`config.mk`:
```
export PLATFORM = ihp-sg13g2
export DESIGN_NAME = regfile_scoreboard
export DESIGN_NICKNAME = d
export VERILOG_FILES = /design/src/rtl/regfile_scoreboard.sv
export SDC_FILE = /design/constraint.sdc
export NUM_CORES = 2
export LEC_CHECK = 0
export BUFFER_PORTS_ARGS = -buffer_cell sg13g2_buf_2
export CAP_MARGIN = 20
export CORE_ASPECT_RATIO = 0.6
export CORE_MARGIN = 35
export CORE_UTILIZATION = 50
export CTS_BUF_LIST = sg13g2_buf_8 sg13g2_buf_16
export DETAILED_ROUTE_END_ITERATION = 10
export PLACE_DENSITY = 0.65
export SLEW_MARGIN = 20
export SYNTH_ARGS = -nofsm -noshare
export SYNTH_HDL_FRONTEND = slang
export SYNTH_SLANG_ARGS = --single-unit
```
`constraint.sdc`:
```
create_clock -name clk -period 3.65 [get_ports clk]
set_input_delay 0.9125 -clock clk [delete_from_list [all_inputs] [get_ports clk]]
set_output_delay 0.9125 -clock clk [all_outputs]
set_load 0.02 [all_outputs]
```
`src/rtl/regfile_scoreboard.sv`:
```
// regfile_scoreboard: RV32I integer register file with an issue-side RAW/WAW scoreboard
module regfile_scoreboard #(
  parameter int XLEN   = 32,
  parameter int NREG   = 32,
  parameter bit BYPASS = 1'b1
) (
  input  logic            clk,
  input  logic            rst,
  input  logic            valid_i,
  output logic            ready_o,
  input  logic [4:0]      rs1num_i,
  input  logic [4:0]      rs2num_i,
  input  logic            rs1use_i,
  input  logic            rs2use_i,
  input  logic            rdwr_i,
  input  logic [4:0]      rdnum_i,
  output logic [XLEN-1:0] r0data_o,
  output logic [XLEN-1:0] r1data_o,
  input  logic            rdvalid_i,
  input  logic [4:0]      rdnum_wb_i,
  input  logic [XLEN-1:0] rddata_i,
  input  logic            flush_i,
  output logic [NREG-1:0] busy_o
);
  logic [XLEN-1:0] r_regs [NREG];
  logic [NREG-1:0] r_busy;
  logic [NREG-1:0] w_wb_mask;
  logic [NREG-1:0] w_fwd_mask;
  logic [NREG-1:0] w_eff_busy;
  logic [NREG-1:0] w_set_mask;
  logic [NREG-1:0] w_busy_nxt;
  logic            w_hazard;
  logic            w_fire;
  // One-hot writeback mask; the forwarded view hides a busy bit being retired this cycle
  always_comb begin
    w_wb_mask  = rdvalid_i ? (NREG'(1) << rdnum_wb_i) : '0;
    w_fwd_mask = BYPASS ? w_wb_mask : '0;
    w_eff_busy = r_busy & ~w_fwd_mask;
  end
  // Hazard check and issue handshake; ready does not look at valid
  always_comb begin
    w_hazard = (rs1use_i && w_eff_busy[rs1num_i]) || (rs2use_i && w_eff_busy[rs2num_i])
               || (rdwr_i && w_eff_busy[rdnum_i]);
    ready_o  = !w_hazard && !flush_i;
    w_fire   = valid_i && ready_o;
  end
  // Operand reads: x0 is zero, same-cycle writeback forwards ahead of the array
  always_comb begin
    r0data_o = (rs1num_i == 5'd0) ? '0 : (w_fwd_mask[rs1num_i] ? rddata_i : r_regs[rs1num_i]);
    r1data_o = (rs2num_i == 5'd0) ? '0 : (w_fwd_mask[rs2num_i] ? rddata_i : r_regs[rs2num_i]);
  end
  // Next scoreboard: flush clears all, otherwise retire then set (set wins); x0 never busy
  always_comb begin
    w_set_mask    = (w_fire && rdwr_i) ? (NREG'(1) << rdnum_i) : '0;
    w_busy_nxt    = flush_i ? '0 : ((r_busy & ~w_wb_mask) | w_set_mask);
    w_busy_nxt[0] = 1'b0;
  end
  // Scoreboard state register
  always_ff @(posedge clk or negedge rst)
    if (!rst) r_busy <= '0;
    else r_busy <= w_busy_nxt;
  // Register array commit; writes to x0 are discarded
  always_ff @(posedge clk or negedge rst)
    if (!rst) for (int i = 0; i < NREG; i++) r_regs[i] <= '0;
    else if (rdvalid_i && rdnum_wb_i != 5'd0) r_regs[rdnum_wb_i] <= rddata_i;
  assign busy_o = r_busy;
endmodule

```
`ihp-sg13g2_excerpts/config.mk`:
```
# From ihp-sg13g2/config.mk (excerpt)
# The design's config.mk overrides what is set with ?=.
export DONT_USE_CELLS += \
sg13g2_lgcp_1 \
sg13g2_sighold \
sg13g2_slgcp_1 \
sg13g2_dfrbp_2
export IO_PLACER_V ?= Metal2
export IO_PLACER_H ?= Metal3
export CORE_MARGIN ?= 17.5
export PLACE_DENSITY ?= 0.65
export MIN_ROUTING_LAYER    ?= Metal2
export MAX_ROUTING_LAYER    ?= Metal5
```
`ihp-sg13g2_excerpts/tech.lef`:
```
# From ihp-sg13g2/lef/sg13g2_tech.lef (excerpt)
LAYER Metal2
  TYPE ROUTING ;
  DIRECTION VERTICAL ;
  PITCH 0.48 ;
  WIDTH 0.20 ;
END Metal2
LAYER Metal3
  TYPE ROUTING ;
  DIRECTION HORIZONTAL ;
  PITCH 0.42 ;
  WIDTH 0.20 ;
END Metal3
LAYER Metal4
  TYPE ROUTING ;
  DIRECTION VERTICAL ;
  PITCH 0.48 ;
  WIDTH 0.20 ;
END Metal4
LAYER Metal5
  TYPE ROUTING ;
  DIRECTION HORIZONTAL ;
  PITCH 0.42 ;
  WIDTH 0.20 ;
END Metal5
# From ihp-sg13g2/lef/sg13g2_stdcell.lef (excerpt)
SITE CoreSite
  CLASS CORE ;
  SIZE 0.48 BY 3.78 ;
END CoreSite
```
`ihp-sg13g2_excerpts/setRC.tcl`:
```
# From ihp-sg13g2/setRC.tcl (excerpt)
# kohm/um and pF/um, for estimates until the routed wires are extracted.
set_layer_rc -layer Metal2 -resistance 2.53519E-03 -capacitance 1.69121E-04
set_layer_rc -layer Metal3 -resistance 1.54329E-03 -capacitance 1.82832E-04
set_layer_rc -layer Metal4 -resistance 6.31424E-04 -capacitance 1.66454E-04
set_layer_rc -layer Metal5 -resistance 6.84051E-04 -capacitance 8.57431E-05
set_wire_rc -signal -resistance 2.07259E-03 -capacitance 1.73072E-04
set_wire_rc -clock -resistance 2.48603E-03 -capacitance 1.44812E-04
```
`ihp-sg13g2_excerpts/cells.lib`:
```
/* Parts of the Liberty data used for synthesis and timing (excerpt, values as in the source).
   Cells: for some kinds of gate, the type with the most total area after synthesis. It also covers
   part of the worst setup path after layout. Delay tables are given for some arcs of that path, cut
   to the rows and columns near its slews and loads. Everything else is left out. */
/* ihp-sg13g2/lib/sg13g2_stdcell_typ_1p20V_25C.lib */
library (sg13g2_stdcell_typ_1p20V_25C) {
  delay_model : table_lookup;
  capacitive_load_unit (1,pf);
  leakage_power_unit : "1pW";
  time_unit : "1ns";
  voltage_unit : "1V";
  nom_temperature : 25;
  nom_voltage : 1.2;
  operating_conditions (sg13g2_stdcell_typ_1p20V_25C) {
    process : 1;
    temperature : 25;
    voltage : 1.2;
  }
  lu_table_template (TIMING_DELAY_7x7ds1) {
    variable_1 : input_net_transition;
    variable_2 : total_output_net_capacitance;
  }
  cell (sg13g2_a21oi_1) {
    area : 9.072;
    pin (Y) {
      direction : "output";
      function : "!((A1*A2)+B1)";
      max_capacitance : 0.3;
      timing () {
        related_pin : "A2";
        timing_sense : negative_unate;
        timing_type : combinational;
        cell_rise (TIMING_DELAY_7x7ds1) {
          index_1 ("0.0966, 0.174");
          index_2 ("0.001, 0.0234");
          values ( \
            "0.0831245, 0.219637", \
            "0.100136, 0.247476" \
          );
        }
      }
    }
    pin (A1) {
      direction : "input";
      capacitance : 0.00301392;
    }
    pin (A2) {
      direction : "input";
      capacitance : 0.00304949;
    }
    pin (B1) {
      direction : "input";
      capacitance : 0.00287829;
    }
  }
  cell (sg13g2_buf_1) {
    area : 7.2576;
    cell_leakage_power : 110.317;
    pin (X) {
      direction : "output";
      function : "A";
      max_capacitance : 0.3;
    }
    pin (A) {
      direction : "input";
      capacitance : 0.00226339;
    }
  }
  cell (sg13g2_buf_2) {
    area : 9.072;
    pin (X) {
      direction : "output";
      function : "A";
      max_capacitance : 0.6;
      timing () {
        related_pin : "A";
        timing_sense : positive_unate;
        timing_type : combinational;
        cell_fall (TIMING_DELAY_7x7ds1) {
          index_1 ("0.0186, 0.0966");
          index_2 ("0.001, 0.0468, 0.078");
          values ( \
            "0.0610477, 0.122568, 0.157706", \
            "0.0973287, 0.160149, 0.195372" \
          );
        }
      }
    }
    pin (A) {
      direction : "input";
      capacitance : 0.00261926;
    }
  }
  cell (sg13g2_dfrbpq_1) {
    area : 48.9888;
    cell_leakage_power : 510.516;
    pin (Q) {
      direction : "output";
      function : "IQ";
      max_capacitance : 0.3;
    }
    pin (CLK) {
      direction : "input";
      capacitance : 0.00276968;
    }
    pin (D) {
      direction : "input";
      capacitance : 0.00141962;
    }
    pin (RESET_B) {
      direction : "input";
      capacitance : 0.00508666;
    }
    ff (IQ,IQN) {
      clear : "RESET_B'";
      clocked_on : "CLK";
      next_state : "D";
    }
  }
  cell (sg13g2_mux4_1) {
    area : 38.1024;
    cell_leakage_power : 464.975;
    pin (X) {
      direction : "output";
      function : "(A0*(!S0*!S1))+(A1*(S0*!S1))+(A2*(!S0*S1))+(A3*(S0*S1))";
      max_capacitance : 0.3;
    }
    pin (A0) {
      direction : "input";
      capacitance : 0.0027824;
    }
    pin (A1) {
      direction : "input";
      capacitance : 0.00275974;
    }
    pin (A2) {
      direction : "input";
      capacitance : 0.00278105;
    }
    pin (A3) {
      direction : "input";
      capacitance : 0.00284281;
    }
    pin (S0) {
      direction : "input";
      capacitance : 0.00824878;
    }
    pin (S1) {
      direction : "input";
      capacitance : 0.00501805;
    }
  }
  cell (sg13g2_nand3_1) {
    area : 9.072;
    pin (Y) {
      direction : "output";
      function : "!(A*B*C)";
      max_capacitance : 0.3;
      timing () {
        related_pin : "B";
        timing_sense : negative_unate;
        timing_type : combinational;
        cell_rise (TIMING_DELAY_7x7ds1) {
          index_1 ("0.0966, 0.174");
          index_2 ("0.001, 0.0234");
          values ( \
            "0.057047, 0.136423", \
            "0.0721303, 0.171405" \
          );
        }
        cell_fall (TIMING_DELAY_7x7ds1) {
          index_1 ("0.174, 0.3294, 0.6408");
          index_2 ("0.0234, 0.039");
          values ( \
            "0.254611, 0.349713", \
            "0.308527, 0.411013", \
            "0.395689, 0.514605" \
          );
        }
      }
    }
    pin (A) {
      direction : "input";
      capacitance : 0.00287977;
    }
    pin (B) {
      direction : "input";
      capacitance : 0.00300949;
    }
    pin (C) {
      direction : "input";
      capacitance : 0.00297917;
    }
  }
  cell (sg13g2_nor2_1) {
    area : 7.2576;
    cell_leakage_power : 82.9235;
    pin (Y) {
      direction : "output";
      function : "!(A+B)";
      max_capacitance : 0.3;
    }
    pin (A) {
      direction : "input";
      capacitance : 0.00304068;
    }
    pin (B) {
      direction : "input";
      capacitance : 0.00291906;
    }
  }
  cell (sg13g2_nor2b_1) {
    area : 9.072;
    pin (Y) {
      direction : "output";
      function : "!(A+!B_N)";
      max_capacitance : 0.3;
      timing () {
        related_pin : "A";
        timing_sense : negative_unate;
        timing_type : combinational;
        cell_rise (TIMING_DELAY_7x7ds1) {
          index_1 ("0.0186, 0.0966");
          index_2 ("0.0234, 0.039");
          values ( \
            "0.168088, 0.258256", \
            "0.20336, 0.293643" \
          );
        }
      }
    }
    pin (A) {
      direction : "input";
      capacitance : 0.00292348;
    }
    pin (B_N) {
      direction : "input";
      capacitance : 0.00226593;
    }
  }
  cell (sg13g2_nor4_2) {
    area : 21.7728;
    pin (Y) {
      direction : "output";
      function : "!(A+B+C+D)";
      max_capacitance : 0.6;
      timing () {
        related_pin : "B";
        timing_sense : negative_unate;
        timing_type : combinational;
        cell_fall (TIMING_DELAY_7x7ds1) {
          index_1 ("0.0966, 0.174");
          index_2 ("0.001, 0.0468");
          values ( \
            "0.0602531, 0.130685", \
            "0.0791979, 0.167678" \
          );
        }
      }
      timing () {
        related_pin : "D";
        timing_sense : negative_unate;
        timing_type : combinational;
        cell_rise (TIMING_DELAY_7x7ds1) {
          index_1 ("0.0186, 0.0966");
          index_2 ("0.001, 0.0468, 0.078");
          values ( \
            "0.0622659, 0.339914, 0.524625", \
            "0.0865372, 0.365531, 0.550956" \
          );
        }
      }
    }
    pin (A) {
      direction : "input";
      capacitance : 0.00575888;
    }
    pin (B) {
      direction : "input";
      capacitance : 0.00571716;
    }
    pin (C) {
      direction : "input";
      capacitance : 0.00567206;
    }
    pin (D) {
      direction : "input";
      capacitance : 0.00553397;
    }
  }
}
```
-- Use of the excerpt's cells after synthesis
- cells by type (library cell ; number ; area of all instances (sq um)):
    dfrbpq_1 ; 1023 ; 50115.5
    mux4_1 ; 577 ; 21985.1
    buf_1 ; 332 ; 2409.5
    buf_2 ; 123 ; 1115.9
    nor2_1 ; 146 ; 1059.6
    a21oi_1 ; 99 ; 898.1
    nand3_1 ; 72 ; 653.2
    nor2b_1 ; 22 ; 199.6
    nor4_2 ; 1 ; 21.8
    types not in the excerpt (29) ; 1571 ; 24495.3
    total ; 3966 ; 102953.6

-- Slew, load and delay along the final worst setup path
Loads are pin plus wire capacitance. Wire resistance can move a delay away from a plain table lookup.
- kind: input to output
- input arrival: 0.9125 ns
- arc by arc (library cell ; pins ; edge in and out ; wire delay to the input (ns) ; input transition (ns) ; fanout ; load (pF) ; arc delay (ns)):
    buf_2 ; A->X ; fall->fall ; 0.0002 ; 0.0004 ; 4 ; 0.0295 ; 0.0902
    buf_2 ; A->X ; fall->fall ; 0.0007 ; 0.0566 ; 7 ; 0.0369 ; 0.1272
    nor2b_1 ; A->Y ; fall->rise ; 0.0003 ; 0.0689 ; 6 ; 0.0343 ; 0.2534
    nand3_1 ; B->Y ; rise->fall ; 0.0008 ; 0.2926 ; 5 ; 0.0304 ; 0.3407
    buf_1 ; A->X ; fall->fall ; 0.0009 ; 0.2878 ; 4 ; 0.0403 ; 0.2234
    nand3_1 ; B->Y ; fall->rise ; 0.0003 ; 0.1317 ; 1 ; 0.0049 ; 0.0792
    nand4_1 ; B->Y ; rise->fall ; 0.0000 ; 0.0599 ; 1 ; 0.0083 ; 0.1440
    a21oi_1 ; A2->Y ; fall->rise ; 0.0001 ; 0.1272 ; 1 ; 0.0089 ; 0.1393
    nor4_2 ; B->Y ; rise->fall ; 0.0001 ; 0.1047 ; 5 ; 0.0274 ; 0.1037
    nor4_2 ; D->Y ; fall->rise ; 0.0005 ; 0.0862 ; 1 ; 0.0090 ; 0.1318
    buf_2 ; A->X ; rise->rise ; 0.0001 ; 0.1385 ; 1 ; 0.0248 ; 0.1437
- data arrival time: 2.6938 ns
- required time: 2.7375 ns
- setup slack: 0.0437 ns

==> qor.yml <==
outcome:
  outcome: "complete, but fails checks"
  violations: "max-fanout violations"
global_routing:
  grt_start_max_net_pins: 17
  grt_usage: 0.1206
  grt_antenna_before_repair: 0
  grt_pass1_wl_um: 373200
  grt_pass1_vias: 41010
  grt_overflow: 0
synthesis:
  syn_nets: 4026
  synth_commonest_cells: "mux2_1, dfrbpq_1, mux4_1"
  yosys-top-cells-area: "dfrbpq_1, mux4_1, mux2_1"
  syn_area_um2: 103000
  synth_area_per_cell_um2: 25.96
  synth.most_common_cell: "mux2_1"
  synth_top_area_frac: 0.4868
  synthDistinctLibCells: 38
  synth_seq_area_share: 0.4868
  synth_top_area_cell: "dfrbpq_1"
  ys_warn_count: 1
  synthFlopType: "dfrbpq_1"
  netlist_instances: 3966
  ys_ff_latch: 1023
critical_path:
  cp.arrival_ns: 2.69
  start_kind: "primary input"
  cp_cell_sequence: "buf_2 > buf_2 > nor2b_1 > nand3_1 > buf_1 > nand3_1 > nand4_1 > a21oi_1 > nor4_2 > nor4_2 > buf_2"
  cp.required_ns: 2.74
  endpoint_kind: "primary output"
  critPathMaxStageDelay_ns: 0.34
  crit_type: "in2out"
  crit_top_cell: "buf_2"
  cp_max_fo: 7
  slowest_stage: "nand3_1"
drt:
  drc: 0
  route.vias.total: 38010
  dr.pass1.iters: 5
  detail_route.wl_per_cell_um: 56.32
  antenna_left: 0
  routed_wl_um: 266800
  vias_per_cell: 8.023
  initialDrtViolationCount: 2088
floorplan:
  die_w_um: 655.8
  fp.dieArea_um2: 276400
  num_rows: 92
  die_y_um: 421.5
  io-pin-count: 157
  nWellTaps: 0
  initial_core_util: 0.5056
  core-area_um2: 203600
layout:
  multi_input_area_um2: 47930
  drive_above_1_share: 0.1349
  diodes: 0
  nNetsFinal: 4799
  final_util: 0.5749
  fill_cells: 9610
  area_growth_syn_to_layout_pct: 13.71
  register_area_um2: 50120
cts:
  clockRootBuffer: "buf_16"
  clock-sinks: 1023
  h-tree-depth: 5
  cts_buffers: 177
  clock_path_buffers: 4
  path_clk_slew_ns: 0.02
  clk_latency_ns: 0.44
  cts_tree: "built"
sta:
  clock_skew_ns: 0.01282
  worst_pin_slew_ns: 1.134
  setup_viol: 0
  hold_viol_final: 0
  drv_fanout: 1
  fmax_mhz: 277.3
  rsz0062_at_grt: "false"
  slew_headroom: 0.5477
  final.period_utilization: 0.9880
  period_needed_ns: 3.606
  drv_slew: 0
pwr:
  cellPowerDensity_nw_per_um2: 295.4
  ir_drop_mv: 5.776
  fin_total_pwr_mw: 34.58
  power_leakage_nw: 6409
placement:
  gp_congestion: 0.5291
  place_hpwl_um: 200900
  io_buffers: 155
hold_path:
  hold_path.class: "reg2reg"
job:
  drv_cap: 0
## worst max-delay path: cells and delay by family
| family | cells | cell delay (ns) |
|---|---|---|
| AOI/OAI and AO/OA | 1 | 0.14 |
| buffers and inverters | 4 | 0.58 |
| and+or+nand+nor | 6 | 1.04 |
## placed cells by master (no fill, tap or decap), types with 2 or more instances in the layout
master / synthesis / layout
nand4_1: 26 / 26
or4_1: 5 / 5
or2_1: 7 / 7
a22oi_1: 71 / 71
nor3_1: 16 / 16
nor2b_1: 22 / 21
a21oi_1: 99 / 98
nand2b_1: 59 / 59
nor4_2: 1 / 2
nand3b_1: 7 / 7
buf_1: 332 / 645
nor2_1: 146 / 146
a21oi_2: 1 / 2
and3_1: 5 / 5
nand2_1: 31 / 31
nor4_1: 3 / 2
nor2b_2: 1 / 2
or3_1: 2 / 2
dfrbpq_1: 1023 / 1023
buf_2: 123 / 308
inv_1: 74 / 75
buf_4: 32 / 51
nand3_1: 72 / 72
buf_16: 6 / 184
o21ai_1: 82 / 82
a221oi_1: 13 / 13
and2_1: 44 / 44
xnor2_1: 9 / 9
buf_8: 11 / 87
mux4_1: 577 / 577
mux2_1: 1059 / 1059
## flip-flops by register name, indices dropped and copies added, names as in the netlist
register / count
busy_o: 31
r_regs: 992
## final cells by class
cell class,instances,share of cell area
clock buffers,177,0.06858
clock inverters,1,0.00004649
inverters,74,0.003441
multi-input cells,2364,0.4094
flip-flops and latches,1023,0.4281
tie cells,1,0.00006199
repair buffers,1098,0.09041
## report_power, final
group	switching (mW)	total, mW	internal (mW)
Clock	3.68	10.7	7.06
Sequential	1.11	19.0	17.9
Combinational	1.91	4.79	2.89
Total	6.69	34.6	27.9
## worst paths after layout
kind                          startpoint     endpoint  slack (ns)  cells after the start
min reg2reg                   r_regs[38]   r_regs[38]        0.33                      1
max                        rdnum_wb_i[0]      ready_o        0.04                     11
max reg2reg                   busy_o[13]   busy_o[25]        1.93                      7
min in group asynchronous            rst  r_regs[351]        0.85                      1
min                           r_regs[38]   r_regs[38]        0.33                      1
max in group asynchronous            rst  r_regs[922]        1.73                      5
## routing by layer
metal	wire, µm	share of wire	vias to the layer above	global-route usage
Metal5	1532	0.0057	-	0.001493
Metal4	6623	0.025	111	0.003104
Metal3	143500	0.54	952	0.2374
Metal2	115200	0.43	18960	0.2392
Metal1	-	-	17990	-
## through the flow
step	cells	TNS (ns)	hold slack (ns)	worst slack [ns]	instance area [µm²]
after floorplan	3966	0	0.3084	0.4646	103000
after global placement	4532	-0.3621	0.3184	-0.04973	108700
after detailed placement	4535	-1.873	0.3218	-0.1862	108800
after CTS	4721	0	0.3290	0.007476	116900
after global routing	4738	0	0.3337	0.002916	117100
final	4738	0	0.3261	0.04371	117100
## timing repair
action	CTS	global route
hold buffers	0	0
setup buffers	8	17
pin swaps	2	5
endpoints found under the setup margin	13	24
gates resized for setup	7	10
## cell families (layout without fill, tap and decap cells)
family                    after synthesis  count (layout)  synth area share
muxes                                1636            1636            0.4002
DFF                                  1023            1023            0.4868
buffers and inverters                 578            1350           0.04783
and+or+nand+nor                       451             451           0.03821
AOI/OAI and AO/OA                     267             267           0.02553
xor gates and xnor gates               10              10          0.001410
other                                   1               1        0.00007049
No activity file was read; power rests on OpenSTA's default activity.
